==> src/rtl/i2c_irq_ctrl_pkg.sv <==
// Shared definitions for the I2C interrupt controller: sizes, FSM state
// encoding, named interrupt source indices and the default enable mask.
package i2c_irq_pkg;

    localparam int unsigned NUM_SRC     = 13;
    localparam int unsigned CNT_W       = 4;
    localparam int unsigned TMR_W       = 8;
    localparam int unsigned HOLDOFF_CYC = 4;

    typedef enum logic [1:0] {
        IDLE    = 2'd0,
        COLLECT = 2'd1,
        ASSERT  = 2'd2,
        HOLDOFF = 2'd3
    } irq_state_e;

    // Bit positions of the interrupt sources in the status/event vector
    localparam int unsigned RX_FULL  = 0;
    localparam int unsigned ARB_LOST = 2;
    localparam int unsigned NACK     = 3;
    localparam int unsigned TX_EMPTY = 5;
    localparam int unsigned BUS_ERR  = 6;

    localparam logic [NUM_SRC-1:0] IRQ_EN_DEFAULT = 13'h006D;

endpackage

==> src/rtl/i2c_irq_ctrl_if.sv <==
// Register-block side of the interrupt controller.
// master: drives events, enable mask, W1C strobe/data and coalescing config;
//         reads pending and interrupt.
// slave : the controller itself.
interface i2c_irq_ctrl_if #(
    parameter int unsigned NUM_SRC = i2c_irq_pkg::NUM_SRC,
    parameter int unsigned CNT_W   = i2c_irq_pkg::CNT_W,
    parameter int unsigned TMR_W   = i2c_irq_pkg::TMR_W
);
    logic [NUM_SRC-1:0] event_i;
    logic [NUM_SRC-1:0] irq_en;
    logic               clr_wr;
    logic [NUM_SRC-1:0] clr_mask;
    logic [CNT_W-1:0]   coal_thresh;
    logic [TMR_W-1:0]   coal_timeout;
    logic [NUM_SRC-1:0] pending;
    logic               interrupt;

    modport master (
        output event_i, irq_en, clr_wr, clr_mask, coal_thresh, coal_timeout,
        input  pending, interrupt
    );

    modport slave (
        input  event_i, irq_en, clr_wr, clr_mask, coal_thresh, coal_timeout,
        output pending, interrupt
    );
endinterface

==> src/rtl/i2c_irq_ctrl_coalesce_cnt.sv <==
// Coalescing counter pair: saturating enabled-event counter and COLLECT timer.
// Ports: clk, rst (sync, active-high), clr (zero both counters), inc (one new
// enabled event this cycle), run (timer advances), coal_thresh, coal_timeout,
// thresh_hit_c / timeout_hit_c (combinational compares on the next-cycle view).
module irq_coalesce_cnt #(
    parameter int unsigned CNT_W = i2c_irq_pkg::CNT_W,
    parameter int unsigned TMR_W = i2c_irq_pkg::TMR_W
) (
    input  logic             clk,
    input  logic             rst,
    input  logic             clr,
    input  logic             inc,
    input  logic             run,
    input  logic [CNT_W-1:0] coal_thresh,
    input  logic [TMR_W-1:0] coal_timeout,
    output logic             thresh_hit_c,
    output logic             timeout_hit_c
);
    logic [CNT_W-1:0] ev_cnt;
    logic [CNT_W-1:0] ev_cnt_nxt_c;
    logic [TMR_W-1:0] timer;
    logic [TMR_W-1:0] timer_nxt_c;

    // Event count including this cycle's event, saturating at all-ones
    always_comb begin
        ev_cnt_nxt_c = ev_cnt;
        if (inc && (ev_cnt != {CNT_W{1'b1}})) begin
            ev_cnt_nxt_c = ev_cnt + CNT_W'(1);
        end
    end

    // Timer only advances while staying in COLLECT; it starts from zero on entry
    always_comb begin
        timer_nxt_c = '0;
        if (!clr && run) begin
            timer_nxt_c = (timer == {TMR_W{1'b1}}) ? timer : timer + TMR_W'(1);
        end
    end

    // A zero threshold is always met since the count is unsigned
    assign thresh_hit_c  = (ev_cnt_nxt_c >= coal_thresh);
    assign timeout_hit_c = (coal_timeout != '0) && (timer == (coal_timeout - TMR_W'(1)));

    always_ff @(posedge clk) begin
        if (rst) begin
            ev_cnt <= '0;
            timer  <= '0;
        end else begin
            ev_cnt <= clr ? '0 : ev_cnt_nxt_c;
            timer  <= timer_nxt_c;
        end
    end
endmodule

==> src/rtl/i2c_irq_ctrl.sv <==
// Interrupt controller for the APB I2C peripheral.
// Latches event pulses into sticky pending bits (W1C from the register block),
// masks them with irq_en and drives a single coalesced interrupt with a
// minimum low time after each deassert.
// Ports: clk, rst (sync, active-high), bus (slave modport: event_i, irq_en,
// clr_wr, clr_mask, coal_thresh, coal_timeout in; pending, interrupt out).
module i2c_irq_ctrl #(
    parameter int unsigned NUM_SRC     = i2c_irq_pkg::NUM_SRC,
    parameter int unsigned CNT_W       = i2c_irq_pkg::CNT_W,
    parameter int unsigned TMR_W       = i2c_irq_pkg::TMR_W,
    parameter int unsigned HOLDOFF_CYC = i2c_irq_pkg::HOLDOFF_CYC
) (
    input  logic           clk,
    input  logic           rst,
    i2c_irq_ctrl_if.slave  bus
);
    import i2c_irq_pkg::*;

    localparam int unsigned HC_W = (HOLDOFF_CYC > 1) ? $clog2(HOLDOFF_CYC) : 1;
    localparam logic [HC_W-1:0] HC_LAST = HC_W'(HOLDOFF_CYC - 1);

    irq_state_e         state;
    irq_state_e         state_nxt_c;
    logic [HC_W-1:0]    hcnt;
    logic [HC_W-1:0]    hcnt_nxt_c;
    logic [NUM_SRC-1:0] pending_nxt_c;
    logic               active_nxt_c;
    logic               new_ev_c;
    logic               thresh_hit_c;
    logic               timeout_hit_c;

    // Sticky pending: a new event wins over a same-cycle W1C
    always_comb begin
        pending_nxt_c = (bus.pending & ~(bus.clr_mask & {NUM_SRC{bus.clr_wr}})) | bus.event_i;
        active_nxt_c  = |(pending_nxt_c & bus.irq_en);
        new_ev_c      = |(bus.event_i & bus.irq_en);
    end

    irq_coalesce_cnt #(
        .CNT_W (CNT_W),
        .TMR_W (TMR_W)
    ) u_coalesce (
        .clk           (clk),
        .rst           (rst),
        .clr           (state_nxt_c != COLLECT),
        .inc           (new_ev_c),
        .run           (state == COLLECT),
        .coal_thresh   (bus.coal_thresh),
        .coal_timeout  (bus.coal_timeout),
        .thresh_hit_c  (thresh_hit_c),
        .timeout_hit_c (timeout_hit_c)
    );

    // Next-state logic for the coalescing FSM
    always_comb begin
        state_nxt_c = state;
        hcnt_nxt_c  = hcnt;
        unique case (state)
            IDLE: begin
                if (active_nxt_c) begin
                    state_nxt_c = thresh_hit_c ? ASSERT : COLLECT;
                end
            end
            COLLECT: begin
                if (!active_nxt_c) begin
                    state_nxt_c = IDLE;
                end else if (thresh_hit_c || timeout_hit_c) begin
                    state_nxt_c = ASSERT;
                end
            end
            ASSERT: begin
                if (!active_nxt_c) begin
                    state_nxt_c = HOLDOFF;
                    hcnt_nxt_c  = '0;
                end
            end
            HOLDOFF: begin
                // Holdoff expiry goes straight back to ASSERT without re-coalescing
                if (hcnt == HC_LAST) begin
                    state_nxt_c = active_nxt_c ? ASSERT : IDLE;
                end else begin
                    hcnt_nxt_c = hcnt + HC_W'(1);
                end
            end
            default: state_nxt_c = IDLE;
        endcase
    end

    // State, pending and interrupt registers
    always_ff @(posedge clk) begin
        if (rst) begin
            state         <= IDLE;
            hcnt          <= '0;
            bus.pending   <= '0;
            bus.interrupt <= 1'b0;
        end else begin
            state         <= state_nxt_c;
            hcnt          <= hcnt_nxt_c;
            bus.pending   <= pending_nxt_c;
            bus.interrupt <= (state_nxt_c == ASSERT);
        end
    end
endmodule
==> src/flat_wrapper.sv <==
// flat-port wrapper written by rule: the top's interface ports become plain ports
module i2c_irq_ctrl_flat import i2c_irq_pkg::*;
#(
    parameter int unsigned NUM_SRC     = i2c_irq_pkg::NUM_SRC,
    parameter int unsigned CNT_W       = i2c_irq_pkg::CNT_W,
    parameter int unsigned TMR_W       = i2c_irq_pkg::TMR_W,
    parameter int unsigned HOLDOFF_CYC = i2c_irq_pkg::HOLDOFF_CYC
)
  (clk, rst, bus_event_i, bus_irq_en, bus_clr_wr, bus_clr_mask, bus_coal_thresh, bus_coal_timeout, bus_pending, bus_interrupt);
  i2c_irq_ctrl_if #(.NUM_SRC(NUM_SRC), .CNT_W(CNT_W), .TMR_W(TMR_W)) bus_i ();
  input  logic clk;
  input  logic rst;
  input wire logic [$bits(bus_i.event_i)-1:0] bus_event_i;
  input wire logic [$bits(bus_i.irq_en)-1:0] bus_irq_en;
  input wire logic [$bits(bus_i.clr_wr)-1:0] bus_clr_wr;
  input wire logic [$bits(bus_i.clr_mask)-1:0] bus_clr_mask;
  input wire logic [$bits(bus_i.coal_thresh)-1:0] bus_coal_thresh;
  input wire logic [$bits(bus_i.coal_timeout)-1:0] bus_coal_timeout;
  output wire logic [$bits(bus_i.pending)-1:0] bus_pending;
  output wire logic [$bits(bus_i.interrupt)-1:0] bus_interrupt;
  assign bus_i.event_i = bus_event_i;
  assign bus_i.irq_en = bus_irq_en;
  assign bus_i.clr_wr = bus_clr_wr;
  assign bus_i.clr_mask = bus_clr_mask;
  assign bus_i.coal_thresh = bus_coal_thresh;
  assign bus_i.coal_timeout = bus_coal_timeout;
  assign bus_pending = bus_i.pending;
  assign bus_interrupt = bus_i.interrupt;
  i2c_irq_ctrl #(.NUM_SRC(NUM_SRC), .CNT_W(CNT_W), .TMR_W(TMR_W), .HOLDOFF_CYC(HOLDOFF_CYC)) u_core (.clk(clk), .rst(rst), .bus(bus_i));
endmodule
==> config.mk <==
export PLATFORM = ihp-sg13g2
export DESIGN_NAME = i2c_irq_ctrl_flat
export DESIGN_NICKNAME = d
export VERILOG_FILES = /design/src/rtl/i2c_irq_ctrl_pkg.sv /design/src/rtl/i2c_irq_ctrl_if.sv /design/src/rtl/i2c_irq_ctrl_coalesce_cnt.sv /design/src/rtl/i2c_irq_ctrl.sv /design/src/flat_wrapper.sv
export SDC_FILE = /design/constraint.sdc
export NUM_CORES = 1
export LEC_CHECK = 0
export ABC_CLOCK_PERIOD_IN_PS = 2200
export BUFFER_PORTS_ARGS = -buffer_cell sg13g2_buf_4
export CORE_ASPECT_RATIO = 1.75
export CORE_UTILIZATION = 38
export CTS_BUF_LIST = sg13g2_buf_16
export CTS_CLUSTER_DIAMETER = 120
export CTS_CLUSTER_SIZE = 5
export DETAILED_ROUTE_END_ITERATION = 10
export GPL_TIMING_DRIVEN = 1
export REMOVE_ABC_BUFFERS = 1
export SETUP_SLACK_MARGIN = 0.15
export SYNTH_ARGS = -nofsm -noshare
export SYNTH_HDL_FRONTEND = slang
export SYNTH_SLANG_ARGS = --single-unit
==> constraint.sdc <==
create_clock -name clk -period 2.2 [get_ports clk]
set_clock_uncertainty 0.2 [all_clocks]
set_input_delay 0.22 -clock clk [delete_from_list [all_inputs] [get_ports clk]]
set_output_delay 0.22 -clock clk [all_outputs]
set_load 0.05 [all_outputs]
=== Yosys cells after proc, flatten, opt, wreduce, memory -nomap -nowiden ===
Cells that the tools add are included.

* Bits of input ports: 54
* Output and inout bits: 14
* Register bits: 30
* Logic and storage cells: 54

* Add/sub/neg operators: 4
* Muxes and demuxes: 12
* Eq/ne operators: 11
* Bitwise operators: 7
* Reductions and logical operators: 13
* $lt $le $gt $ge: 1

{| class="wikitable"
|+ Operators by type and width
! kind !! number
|-
| 13-bit AND || 4
|-
| 13-bit OR reduction || 2
|-
| 2-bit 2-to-1 mux || 9
|-
| 13-bit inverter || 1
|-
| 13-bit bitwise OR || 1
|-
| 8-bit by 1-bit adder with 8-bit output, second input constant || 1
|-
| 2-bit equality test, second input constant || 4
|-
| 8-bit equality test || 1
|-
| 8-bit equality test, second input constant || 1
|-
| 2-bit case mux with 4 select lines || 1
|-
| 8-bit nonzero test || 1
|-
| 8-bit by 1-bit subtractor with 8-bit output, second input constant || 1
|-
| 4-bit by 1-bit adder with 4-bit output, second input constant || 1
|-
| 4-bit >= comparator || 1
|-
| 4-bit 2-to-1 mux || 1
|-
| 2-bit != test, second input constant || 2
|-
| 4-bit != test, second input constant || 1
|-
| 2-bit case mux with 2 select lines || 1
|-
| 2-bit OR reduction || 2
|-
| 1-bit logical AND || 3
|-
| 3-bit AND reduction || 1
|-
| 2-bit by 1-bit adder with 2-bit output, second input constant || 1
|-
| 2-bit by 1-bit equality test with 1-bit output, second input constant || 1
|-
| 2-bit logical NOT || 1
|-
| 5 further kinds || 5
|}

=== Depth between registers and ports, before layout ===
Gate-level depths: netlist of run 1.

* Word-level depth: 14
* Gate-level depth with buffers: 9
* Mapped depth without buffers: 7

=== Hierarchy ===
Synthesis of run 1 repeated with hierarchy kept, for this count alone.

* Cell total of the unflattened synthesis: 212
* Area, all modules: 3243.7 um2

{| class="wikitable"
|+ Modules (own cells, without submodules)
! module !! times used !! seq. area each (um2) !! area each (um2) !! cells an instance
|-
| i2c_irq_ctrl || 1 || 881.8 || 1732.4 || 108
|-
| irq_coalesce_cnt || 1 || 587.9 || 1511.3 || 104
|}

=== Worst setup path before layout of run 1 ===
No wires, ideal clock.

* Path type: input -> register
* From: in bus_irq_en[0]
* To: reg u_core.u_coalesce.timer[5]
* Data required time: 1881 ps
* Data arrival time: 1338 ps
* Setup slack: 543 ps
* Stages on the path: 8
* Setup time: 119 ps
* Path buffers: 1
* Cells stage by stage: a22oi_1 nand4_1 o21ai_1 mux2_1 a221oi_1 or4_1 buf_4 nor3_2

* Cells in the longest elaborated chain, start to end: 14

{| class="wikitable"
|+ Ends and longest elaborated chain
! what !! RTL line !! source
|-
| start, declared || flat_wrapper.sv:14 || <nowiki>input wire logic [$bits(bus_i.irq_en)-1:0] bus_irq_en;</nowiki>
|-
| 13-bit AND || i2c_irq_ctrl.sv:36 || <nowiki>new_ev_c = |(bus.event_i & bus.irq_en);</nowiki>
|-
| 13-bit OR reduction || i2c_irq_ctrl.sv:36 ||
|-
| 1-bit logical AND || i2c_irq_ctrl_coalesce_cnt.sv:27 || <nowiki>if (inc && (ev_cnt != {CNT_W{1'b1}})) begin</nowiki>
|-
| 4-bit 2-to-1 mux || i2c_irq_ctrl_coalesce_cnt.sv:27 ||
|-
| 4-bit >= comparator || i2c_irq_ctrl_coalesce_cnt.sv:41 || <nowiki>assign thresh_hit_c = (ev_cnt_nxt_c >= coal_thresh);</nowiki>
|-
| 1-bit logical OR || i2c_irq_ctrl.sv:67 || <nowiki>end else if (thresh_hit_c || timeout_hit_c) begin</nowiki>
|-
| 2-bit 2-to-1 mux || i2c_irq_ctrl.sv:67 ||
|-
| 2-bit 2-to-1 mux || i2c_irq_ctrl.sv:65 || <nowiki>if (!active_nxt_c) begin</nowiki>
|-
| 2-bit case mux with 4 select lines (*) || i2c_irq_ctrl.sv:58 || <nowiki>unique case (state)</nowiki>
|-
| 2-bit by 1-bit != test with 1-bit output (*) || i2c_irq_ctrl.sv:45 || <nowiki>.clr (state_nxt_c != COLLECT),</nowiki>
|-
| 1-bit logical NOT (*) || i2c_irq_ctrl_coalesce_cnt.sv:35 || <nowiki>if (!clr && run) begin</nowiki>
|-
| 1-bit logical AND (*) || i2c_irq_ctrl_coalesce_cnt.sv:35 ||
|-
| 1-bit inverter (no line) (*) || -- ||
|-
| 2-bit OR reduction (no line) (*) || -- ||
|-
| end signal, assigned || i2c_irq_ctrl_coalesce_cnt.sv:50 || <nowiki>timer <= timer_nxt_c;</nowiki>
|-
| end, declared || i2c_irq_ctrl_coalesce_cnt.sv:21 || <nowiki>logic [TMR_W-1:0] timer;</nowiki>
|}

Every way passes the cells marked *; elsewhere a longest branch is shown, timed or not.
A chain may end at the register's enable or synchronous reset.

=== Worst setup path in the final report of run 1 ===
* From: in bus_irq_en[6]
* To: reg u_core.u_coalesce.timer[5]

Same word-level chain as after synthesis.

==> results of run 1 <==
## power by group
| group | internal, mW | switching [mW] |
|---|---|---|
| Clock | 0.595 | 0.204 |
| Combinational | 0.116 | 0.121 |
| Sequential | 0.781 | 0.0208 |
## cell usage after synthesis (all sizes together), types with 5 or more instances
library cell,count
dfrbpq,30
nand2,27
nor2,21
a21oi,20
and2,15
a21o,14
o21ai,12
a22oi,11
inv,9
nand2b,9
nand3,8
nor3,8
a221oi,6
and3,6
and4,6
nor2b,6
buf,5
## worst max-delay path: cells and delay by family
kind                   cells  cell delay (ns)
and+or+nand+nor            3             0.52
buffers and inverters      1             0.06
muxes                      1             0.20
AOI/OAI and AO/OA          3             0.61
## metrics by stage
stage	cell area (um^2)	std cells	setup slack [ns]	power (mW)
2_1_floorplan	3680	262	0.542	0.926
3_3_place_gp	4680	334	0.311	1.04
3_5_place_dp	4680	334	0.263	1.04
4_1_cts	5120	346	0.415	1.85
5_1_grt	5120	346	0.253	1.90
6_report	5120	346	0.425	1.84
## how the worst max path moves through the flow
| stage | end | start | depth (start not counted) |
|---|---|---|---|
| 2_1_floorplan | u_core.u_coalesce.timer[5] | bus_irq_en[0] | 7 |
| 3_3_place_gp | u_core.u_coalesce.timer[5] | bus_irq_en[6] | 8 |
| 3_5_place_dp | u_core.u_coalesce.timer[5] | bus_irq_en[6] | 8 |
| 4_1_cts | u_core.u_coalesce.timer[5] | bus_irq_en[6] | 8 |
| 5_1_grt | u_core.u_coalesce.timer[7] | bus_irq_en[6] | 8 |
| 6_report | u_core.u_coalesce.timer[5] | bus_irq_en[6] | 8 |
## state kept, by name, indices dropped and copies added (netlist names)
name / flops
u_core.u_coalesce.ev_cnt: 4
u_core.state: 2
u_core.bus.interrupt: 1
u_core.u_coalesce.timer: 8
u_core.bus.pending: 13
u_core.hcnt: 2
## placed cells by master, fill, tap and decap left out, drive strengths merged
| cell | synthesis | final |
|---|---|---|
| nand2b | 9 | 9 |
| or4 | 1 | 1 |
| and4 | 6 | 6 |
| nor2 | 21 | 21 |
| buf | 5 | 81 |
| a21oi | 20 | 20 |
| xnor2 | 4 | 4 |
| or2 | 2 | 2 |
| mux2 | 3 | 3 |
| dfrbpq | 30 | 30 |
| nand4 | 3 | 3 |
| tiehi | 1 | 30 |
| inv | 9 | 11 |
| and3 | 6 | 6 |
| o21ai | 12 | 12 |
| nand2 | 27 | 27 |
| nand3b | 4 | 4 |
| or3 | 1 | 1 |
| nor4 | 2 | 2 |
| and2 | 15 | 15 |
| nor3 | 8 | 8 |
| dlygate4sd3 | 0 | 1 |
| a221oi | 6 | 6 |
| a21o | 14 | 14 |
| nor2b | 6 | 6 |
| nand3 | 8 | 8 |
| xor2 | 4 | 4 |
| a22oi | 11 | 11 |
## layer usage
layer | GRT usage, % | vias up
Metal1 | - | 1064
Metal2 | 20.0 | 794
Metal3 | 8.78 | 22
Metal4 | 0 | 0
Metal5 | 0 | -
## area by class of cell
cell class | count | area share [%]
tie | 30 | 4.25
sequential | 30 | 28.7
clock inverter | 2 | 0.213
clock buffer | 9 | 7.97
multi-input combinational | 193 | 37.9
inverter | 9 | 0.957
timing repair buffer | 73 | 20.0
## kinds of logic after synthesis
logic type,count (synthesis),synth area share (%)
buffers and inverters,14,2.64
and+or+nand+nor,119,31.2
xor gates and xnor gates,8,3.31
muxes,3,1.55
other,1,0.207
AOI/OAI and AO/OA,63,19.2
DFF,30,41.9
## what timing repair did
action                                  CTS  global route
hold buffers                              1             0
endpoints found under the hold margin     1             0
endpoints found under the setup margin    0             0
==> summary.md, run 1 <==
| Metric | Value |
|---|---|
| Worst Hold Class | input pin to flop |
| Clock Sinks | 30 |
| Starting density of the core | 39.1% |
| Metal3 routed WL | 3.07 mm |
| Min Hold Slack | 0.0435 ns |
| Flip-flop and latch area | 1470 um^2 |
| Worst-path fanout max | 8 |
| Die height | 162 um |
| Ys Warns | 1 |
| Cell count of the worst hold path | 3 |
| Post-Route Utilization | 57.0% |
| Vias | 1,880 |
| CTS tree | done |
| Main synth FF type | dfrbpq_1 |
| Die Area | 17,500 um^2 |
| Vias in the first global route | 1,938 |
| Area Growth Syn to Fin | 45.9% |
| Sequential area share after synthesis | 41.9% |
| Peak VDD IR | 0.00287 V |
| Critical path type | input pin to flop |
| Crit path arrival time | 1.61 ns |
| DR WL Metal4 | 134 um |
| Final Hold Vio Count | 0 |
| I/O pin cnt | 68 |
| Highest metal used | Metal4 |
| Max Slew Vio Count | 0 |
| Post-synth top area share | 41.9% |
| Post-detailed-placement half-perimeter wirelength | 6.95 mm |
| Crit. End Element | flop |
| Postcts setup bufs | 0 |
| Min Tclk post-route | 1.78 ns |
| Cell Area, Synth | 3510 um^2 |
| Power Dens Cells | 359 nW/um^2 |
| Maximum root-to-sink buffer count | 2 |
| Initial drt markers | 73 |
| Number of nets with antenna violations after routing | 0 |
| DRT Pass-1 Iters | 4 |
| WL/cell | 23.9 um |
| Origin of the critical flop-to-flop path | u_core.u_coalesce.ev_cnt[0] |
| Cell count after synthesis | 238 |
| RSZ-0062 raised after global routing | no |
| Wl on Metal2 | 5.07 mm |
| Crit-path max cell delay | 0.26 ns |
| Leak | 267 nW |
| Share of cells above drive strength 1 | 22.5% |
| Htree depth | 3 |
| Outcome | finished clean |
| Die span in x | 108 um |
| Core outline area | 8980 um^2 |
| Initial antenna violation count | 0 |
| Syn avg cell area | 14.7 um^2 |
| Antenna cells | 0 |
| Critical Path, Cell by Cell | buf_4 > a22oi_1 > nand3_1 > o21ai_1 > mux2_1 > a221oi_1 > or4_1 > nor3_2 |
| Final setup TNS | 0 ns |
| Clk Latency, worst-skew pair | 0.16 ns |
| Final worst path period share | 80.7% |
| # resized after CTS | 0 |
| All-Layer GR Usage | 6.92% |
| R2R setup slack | 0.49 ns |
| Multi-input logic area | 1940 um^2 |
| Startpoint type of the worst setup path | input pin |
| Worst reg2reg path depth | 7 |
| Final wirelength | 8.27 mm |
| Worst slew margin relative to its limit | 89.5% |
| Port Buffers | 67 |
| Required time worst endpoint | 2.04 ns |
| Fin nets | 400 |
| DRC | 0 |
| Fmax | 563 MHz |
| Synth area leader | dfrbpq_1 |
| Hold Path Sink | u_core.bus.pending[0] |
| Vias/cell | 5.43 |
| Largest cells by area after synthesis | dfrbpq_1, nand2_1, a21oi_1 |
| Final setup fails | 0 |
| Max Cap Viol | 0 |
| GP Congestion | 0.544 |
| Row Count | 33 |
| RR Endpoint | u_core.u_coalesce.timer[5] |
| Grt ovf | 0 |
| First-pass GRT wire length | 12.7 mm |
| Yosys reg bits | 30 |
| Clock transition at the registers of the reported paths | 0.02 ns |
| Fillers | 543 |
| Pins over their fanout limit | 0 |
| Root Buffer | buf_16 |
| Tap cell count | 0 |
| Hold Startpoint | bus_event_i[0] |
| Slew @ Worst Pin | 0.263 ns |
| Crit-path slowest cell | or4_1 |
| Netlist cell types | 29 |
| Largest net degree at the start of global routing | 9 |
| TritonCTS Buffers | 9 |
(Power assumes the default switching activity.)
==> inputs of run 2 (changes only) <==
Settings changed: ABC_AREA from default to 1, ABC_CLOCK_PERIOD_IN_PS 2200 to 1600.
Clock period 2.2 ns to 1.6 ns, I/O delays scaled along.
==> summary.md, run 2 <==
| Metric | Value |
|---|---|
| Cell mode on critical path | nand2_2 |
| Cell count of the worst hold path | 4 (was 3) |
| Clk Latency, worst-skew pair | 0.16 ns (about the same) |
| Starting density of the core | 39.9% (was 39.1%) |
| RSZ-0062 raised after global routing | yes (was no) |
| Non-filler cells, final | 448 (was 346) |
| DP Area | 5010 um^2 (was 4680 um^2) |
| I/O pin cnt | 68 (unchanged) |
| Crit-path slowest cell | nand3_1 (was or4_1) |
| Sequential area share after synthesis | 40.2% (was 41.9%) |
| First-pass GRT wire length | 13.0 mm (was 12.7 mm) |
| Final worst path period share | 91.2% |
| Worst slew margin relative to its limit | 92.8% (was 89.5%) |
| Finished Cell Area | 5920 um^2 (was 5120 um^2) |
| CTS tree | done (unchanged) |
| Core outline area | 9160 um^2 (was 8980 um^2) |
| Max Cap Viol | 0 (unchanged) |
| Final wirelength | 8.38 mm (was 8.27 mm) |
| Maximum root-to-sink buffer count | 2 (unchanged) |
| Most common cell in the netlist | nand2_1 (was dfrbpq_1) |
| Vias in the first global route | 2,077 (was 1,938) |
| Final worst slack | 0.141 ns (was 0.425 ns) |
| Clock transition at the registers of the reported paths | 0.02 ns (about the same) |
| WL/cell | 18.7 um (was 23.9 um) |
| Power Dens Cells | 440 nW/um^2 (was 359 nW/um^2) |
| Grt ovf | 0 (unchanged) |
| Min Tclk post-route | 1.46 ns |
| Critical path type | input pin to flop (unchanged) |
| Initial drt markers | 168 (was 73) |
| TritonCTS Buffers | 9 (unchanged) |
| All-Layer GR Usage | 6.78% (was 6.92%) |
| Crit-path max cell delay | 0.14 ns (was 0.26 ns) |
| Cell Area, Synth | 3650 um^2 (was 3510 um^2) |
| Required time worst endpoint | 1.44 ns (was 2.04 ns) |
| Slew @ Worst Pin | 0.180 ns (was 0.263 ns) |
| Final setup fails | 0 (unchanged) |
| Ys Warns | 1 (unchanged) |
| Worst Hold Class | input pin to flop (unchanged) |
| Worst-path fanout max | 5 (was 8) |
| Share of cells above drive strength 1 | 29.9% (was 22.5%) |
| Hold Startpoint | bus_clr_mask[1] (was bus_event_i[0]) |
| Syn avg cell area | 12.4 um^2 (was 14.7 um^2) |
| Outcome | finished clean (unchanged) |
| Die Area | 18,000 um^2 (was 17,500 um^2) |
| Crit path arrival time | 1.30 ns (was 1.61 ns) |
| Critical Path, Cell by Cell | buf_16 > nand2_2 > nand2_2 > inv_2 > nand2_2 > nor2_2 > nand2_2 > nand3_1 > buf_2 > nand3_1 > nand2_1 > nand3_1 > nand3_1 > buf_1 > nand2_2 > nor2_2 (was buf_4 > a22oi_1 > nand3_1 > o21ai_1 > mux2_1 > a221oi_1 > or4_1 > nor3_2) |
| Port Buffers | 67 (unchanged) |
| Pins over their fanout limit | 0 (unchanged) |
| Cell count after synthesis | 294 (was 238) |
| Antenna cells | 0 (unchanged) |
| Die height | 165 um (was 162 um) |
| Largest register by flop count | u_core.bus.pending (unchanged) |
| Die span in x | 109 um (was 108 um) |
| Commonest cells after routing, fill and taps aside | nand2_1, buf_4, inv_1 (was buf_4, dfrbpq_1, tiehi) |
| Fmax | 686 MHz |
| Origin of the critical flop-to-flop path | u_core.u_coalesce.ev_cnt[1] (was u_core.u_coalesce.ev_cnt[0]) |
| Peak VDD IR | 0.00952 V (was 0.00287 V) |
| Worst reg2reg path depth | 12 (was 7) |
| Crit. End Element | flop (unchanged) |
| Number of nets with antenna violations after routing | 0 (unchanged) |
| DRT Pass-1 Iters | 4 (unchanged) |
| Largest cells by area after synthesis | dfrbpq_1, nand2_1, inv_1 (was dfrbpq_1, nand2_1, a21oi_1) |
| Leak | 253 nW (was 267 nW) |
| Yosys reg bits | 30 (unchanged) |
| Placed Cells | 409 (was 334) |
| Most common cell after layout, fill and taps aside | nand2_1 (was buf_4) |
| Post-synth top area share | 40.2% (was 41.9%) |
| Final setup TNS | 0 ns (unchanged) |
| Post-Route Utilization | 64.7% (was 57.0%) |
| Final Hold Vio Count | 0 (unchanged) |
| Root Buffer | buf_16 (unchanged) |
| Area Growth Syn to Fin | 62.1% (was 45.9%) |
| Clock Sinks | 30 (unchanged) |
| Synth area leader | dfrbpq_1 (unchanged) |
| Fin nets | 502 (was 400) |
| Largest net degree at the start of global routing | 9 (unchanged) |
| GP Congestion | 0.570 (was 0.544) |
| Top Registers | u_core.bus.pending x13, u_core.u_coalesce.timer x8, u_core.u_coalesce.ev_cnt x4 (unchanged) |
| Vias | 2,119 (was 1,880) |
| Vias/cell | 4.73 (was 5.43) |
| Max Slew Vio Count | 0 (unchanged) |
| Htree depth | 3 (unchanged) |
| R2R setup slack | 0.16 ns (was 0.49 ns) |
| Fillers | 469 (was 543) |
| Place WS | -0.0445 ns (was 0.263 ns) |
| Synth cell count leaders | nand2_1, inv_1, dfrbpq_1 (was dfrbpq_1, nand2_1, nor2_1) |
| Main synth FF type | dfrbpq_1 (unchanged) |
| Setup crit start | bus_irq_en[12] (was bus_irq_en[6]) |
| Startpoint type of the worst setup path | input pin (unchanged) |
| Initial antenna violation count | 0 (unchanged) |
| DRC | 0 (unchanged) |
| Tap cell count | 0 (unchanged) |
| Netlist cell types | 25 (was 29) |
| Post-detailed-placement half-perimeter wirelength | 6.76 mm (was 6.95 mm) |
| Max reg flops | 13 (unchanged) |
| Row Count | 33 (unchanged) |
-- run 2: critical path, delay by kind of cell --
| kind | cells | cell delay, ns |
|---|---|---|
| and+or+nand+nor | 12 | 0.86 |
| buffers and inverters | 4 | 0.27 |
-- run 2: metrics by stage --
step,total power [mW],hold WS (ns)
after floorplan,1.27,0.0127
after global placement,1.44,0.0876
after detailed placement,1.45,0.0908
after CTS,2.60,0.0657
after global routing,2.70,0.0736
final,2.61,0.0810
-- run 2: layout make-up --
cell class / instances / area [um^2] / share of cell area [%]
clock buffer: 9 / 408 / 6.89
clock inverter: 2 / 10.9 / 0.184
inverter: 58 / 334 / 5.64
multi-input combinational: 202 / 1870 / 31.5
sequential: 30 / 1480 / 24.9
tie: 30 / 218 / 3.68
timing repair buffer: 117 / 1610 / 27.2
-- run 2: timing repair --
item	in CTS	in global routing
setup buffers	8	7
pin swaps	9	22
endpoints found under the setup margin	15	17
hold buffers	13	0
endpoints found under the hold margin	13	0
resized for setup	9	21
-- run 2: path summary, 6_finish.rpt --
kind | to
max | u_core.bus.interrupt
min reg2reg | u_core.hcnt[0]
max reg2reg | u_core.bus.interrupt
min | u_core.bus.pending[1]
-- run 2: routing by layer --
metal	GRT usage [%]	vias to the layer above	wire [um]
Metal1	-	1222	-
Metal2	20.5	856	5240
Metal3	8.35	41	2910
Metal4	0.138	0	230
Metal5	0	-	0
-- run 2: power breakdown --
part / internal, mW / switching, mW
sequential: 1.07 / 0.0213
combinational: 0.213 / 0.205
clock: 0.818 / 0.279
total: 2.10 / 0.506
-- run 2: cell families (layout without fill, tap and decap cells) --
logic type,after synthesis,after routing,share of synthesized area [%]
buffers and inverters,61,186,10.1
and+or+nand+nor,150,150,35.2
xor gates and xnor gates,8,8,3.18
AOI/OAI and AO/OA,44,44,11.1
other,1,30,0.199
DFF,30,30,40.2
==> inputs of run 3 (changes only) <==
==> constraint.sdc (replaced) <==
create_clock -name clk -period 1.6 [get_ports clk]
set_clock_uncertainty 0.2 [all_clocks]
set_input_delay 0.48 -clock clk [delete_from_list [all_inputs] [get_ports clk]]
set_output_delay 0.48 -clock clk [all_outputs]
set_load 0.05 [all_outputs]
==> summary.md, run 3 (same netlist as run 2, synthesis figures left out) <==
| Metric | Value |
|---|---|
| Initial antenna violation count | 0 (unchanged) |
| Number of nets with antenna violations after routing | 0 (unchanged) |
| All-Layer GR Usage | 7.30% (was 6.78%) |
| Starting density of the core | 39.9% (unchanged) |
| Crit-path slowest cell | o21ai_1 (was nand3_1) |
| Final wirelength | 8.85 mm (was 8.38 mm) |
| Commonest cells after routing, fill and taps aside | buf_1, nand2_1, buf_4 (was nand2_1, buf_4, inv_1) |
| Min Tclk post-route | 1.78 ns (was 1.46 ns) |
| Cell count of the worst hold path | 2 (was 4) |
| Largest register by flop count | u_core.bus.pending (unchanged) |
| Critical Path, Cell by Cell | buf_16 > inv_16 > buf_16 > o21ai_1 > buf_1 > buf_1 > buf_2 > buf_2 > buf_2 > buf_2 > buf_2 > buf_1 > buf_1 > buf_1 > buf_1 > buf_2 > a21oi_2 (was buf_16 > nand2_2 > nand2_2 > inv_2 > nand2_2 > nor2_2 > nand2_2 > nand3_1 > buf_2 > nand3_1 > nand2_1 > nand3_1 > nand3_1 > buf_1 > nand2_2 > nor2_2) |
| Share of cells above drive strength 1 | 29.8% (was 29.9%) |
| Clk Latency, worst-skew pair | 0.16 ns (about the same) |
| Max reg flops | 13 (unchanged) |
| Area Growth Syn to Fin | 71.5% (was 62.1%) |
| Slew @ Worst Pin | 0.199 ns (was 0.180 ns) |
| Tap cell count | 0 (unchanged) |
| Top Registers | u_core.bus.pending x13, u_core.u_coalesce.timer x8, u_core.u_coalesce.ev_cnt x4 (unchanged) |
| Origin of the critical flop-to-flop path | u_core.u_coalesce.timer[1] (was u_core.u_coalesce.ev_cnt[1]) |
| RSZ-0062 raised after global routing | yes (unchanged) |
| Port Buffers | 67 (unchanged) |
| Final worst slack | -0.184 ns (was 0.141 ns) |
| Crit path arrival time | 1.62 ns (was 1.30 ns) |
| Multi-input logic area | 1910 um^2 (was 1870 um^2) |
| Antenna cells | 0 (unchanged) |
| DRC | 0 (unchanged) |
| Final setup fails | 18 (was 0) |
| Overall power | 2.63 mW (was 2.61 mW) |
| Maximum root-to-sink buffer count | 2 (unchanged) |
| Fmax | 561 MHz (was 686 MHz) |
| Outcome | complete, but fails checks (was finished clean) |
| Core outline area | 9160 um^2 (unchanged) |
| Max Cap Viol | 0 (unchanged) |
| Required time worst endpoint | 1.44 ns (about the same) |
| GP Congestion | 0.563 (was 0.570) |
| Die height | 165 um (unchanged) |
| Root Buffer | buf_16 (unchanged) |
| CTS tree | done (unchanged) |
| Max Slew Vio Count | 0 (unchanged) |
| Post-detailed-placement half-perimeter wirelength | 7.12 mm (was 6.76 mm) |
| I/O pin cnt | 68 (unchanged) |
| Failing checks | setup timing |
| Die Area | 18,000 um^2 (unchanged) |
| WL/cell | 17.9 um (was 18.7 um) |
| Worst Hold Class | flop to flop (was input pin to flop) |
| Startpoint type of the worst setup path | input pin (unchanged) |
| Fillers | 504 (was 469) |
| TritonCTS Buffers | 9 (unchanged) |
| Grt ovf | 0 (unchanged) |
| Fin nets | 548 (was 502) |
| Most common cell after layout, fill and taps aside | buf_1 (was nand2_1) |
| Pins over their fanout limit | 0 (unchanged) |
| Vias/cell | 4.54 (was 4.73) |
| Leak | 225 nW (was 253 nW) |
| Worst-path fanout max | 7 (was 5) |
| Worst reg2reg path depth | 12 (unchanged) |
| CTS Hold Bufs | 0 (was 13) |
| Clock Sinks | 30 (unchanged) |
| Non-filler cells, final | 494 (was 448) |
| Worst slew margin relative to its limit | 92.1% (was 92.8%) |
| Final worst path period share | 111% (was 91.2%) |
| Vias | 2,242 (was 2,119) |
| First-pass GRT wire length | 14.1 mm (was 13.0 mm) |
| Crit-path max cell delay | 0.11 ns (was 0.14 ns) |
| R2R setup slack | 0.04 ns (was 0.16 ns) |
| RR Endpoint | u_core.u_coalesce.timer[4] (was u_core.bus.interrupt) |
| Post-Route Utilization | 68.4% (was 64.7%) |
| Largest net degree at the start of global routing | 9 (unchanged) |
| Htree depth | 3 (unchanged) |
| Hold Path Sink | u_core.hcnt[0] (was u_core.bus.pending[1]) |
| Initial drt markers | 84 (was 168) |
| Final Hold Vio Count | 0 (unchanged) |
| Final setup TNS | -2.86 ns (was 0 ns) |
| Row Count | 33 (unchanged) |
| Die span in x | 109 um (unchanged) |
| Critical path type | input pin to flop (unchanged) |
| Vias in the first global route | 2,314 (was 2,077) |
| Hold Startpoint | u_core.hcnt[0] (was bus_clr_mask[1]) |
| Crit. End Element | flop (unchanged) |
| Clock transition at the registers of the reported paths | 0.02 ns (about the same) |
| Flip-flop and latch area | 1470 um^2 (was 1480 um^2) |
| Peak VDD IR | 0.00818 V (was 0.00952 V) |
| Placed Cells | 458 (was 409) |
| Place WS | -0.421 ns (was -0.0445 ns) |
| DRT Pass-1 Iters | 4 (unchanged) |
| Power Dens Cells | 419 nW/um^2 (was 440 nW/um^2) |
run 3: cell types whose count changed in the layout (fill, tap and decap cells not counted), moves of 3 or more:
cell,previous run,this run
dfrbpq_2,3,0
buf_2,3,11
dfrbpq_1,27,30
nor3_2,4,8
nor3_1,7,3
a21oi_1,23,20
buf_1,31,79
dlygate4sd3_1,13,0
a21oi_2,2,5
run 3: cell type report:
cell class,instances,share of cell area (%)
Multi-Input combinational cell,202,30.5
Tie cell,30,3.47
Timing Repair Buffer,163,30.3
Clock buffer,9,6.51
Sequential cell,30,23.5
Inverter,58,5.56
Clock inverter,2,0.174
run 3: stage by stage:
| stage | hold slack (ns) | cell area (um^2) |
|---|---|---|
| 2_1_floorplan | 0.0767 | 3820 |
| 3_3_place_gp | 0.106 | 5340 |
| 3_5_place_dp | 0.108 | 5340 |
| 4_1_cts | 0.111 | 6150 |
| 5_1_grt | 0.128 | 6270 |
| 6_report | 0.109 | 6270 |
run 3: repair_timing:
item / CTS / global route
setup buffers: 18 / 7
pin swaps: 20 / 15
gates cloned: 0 / 0
endpoints found under the setup margin: 17 / 18
resized for setup: 28 / 15
run 3: worst max-delay path by stage:
stage	start	cells past startpoint	end	slack [ns]
finish	bus_clr_wr	17	u_core.bus.pending[4]	-0.18
global route	bus_irq_en[12]	16	u_core.bus.interrupt	-0.29
CTS	bus_coal_timeout[2]	14	u_core.bus.interrupt	-0.17
detailed placement	bus_coal_timeout[1]	14	u_core.bus.interrupt	-0.42
global placement	bus_coal_timeout[1]	14	u_core.bus.interrupt	-0.35
floorplan	bus_coal_timeout[1]	9	u_core.u_coalesce.timer[0]	-0.34
run 3: critical path, delay by kind of cell:
family / cells / cell delay [ns]
buf+inv: 15 / 1.02
compound gates: 2 / 0.15
run 3: per-layer routing:
layer,vias to the layer above,GRT usage [%],wire length (um)
Metal1,1310,-,-
Metal2,898,21.6,5620
Metal3,34,9.22,2950
Metal4,0,0.275,275
Metal5,-,0,0
run 3: report_power, final:
| part | switching, mW | total [mW] | internal [mW] |
|---|---|---|---|
| logic | 0.212 | 0.435 | 0.223 |
| registers | 0.0223 | 1.09 | 1.07 |
| clock network | 0.284 | 1.10 | 0.818 |
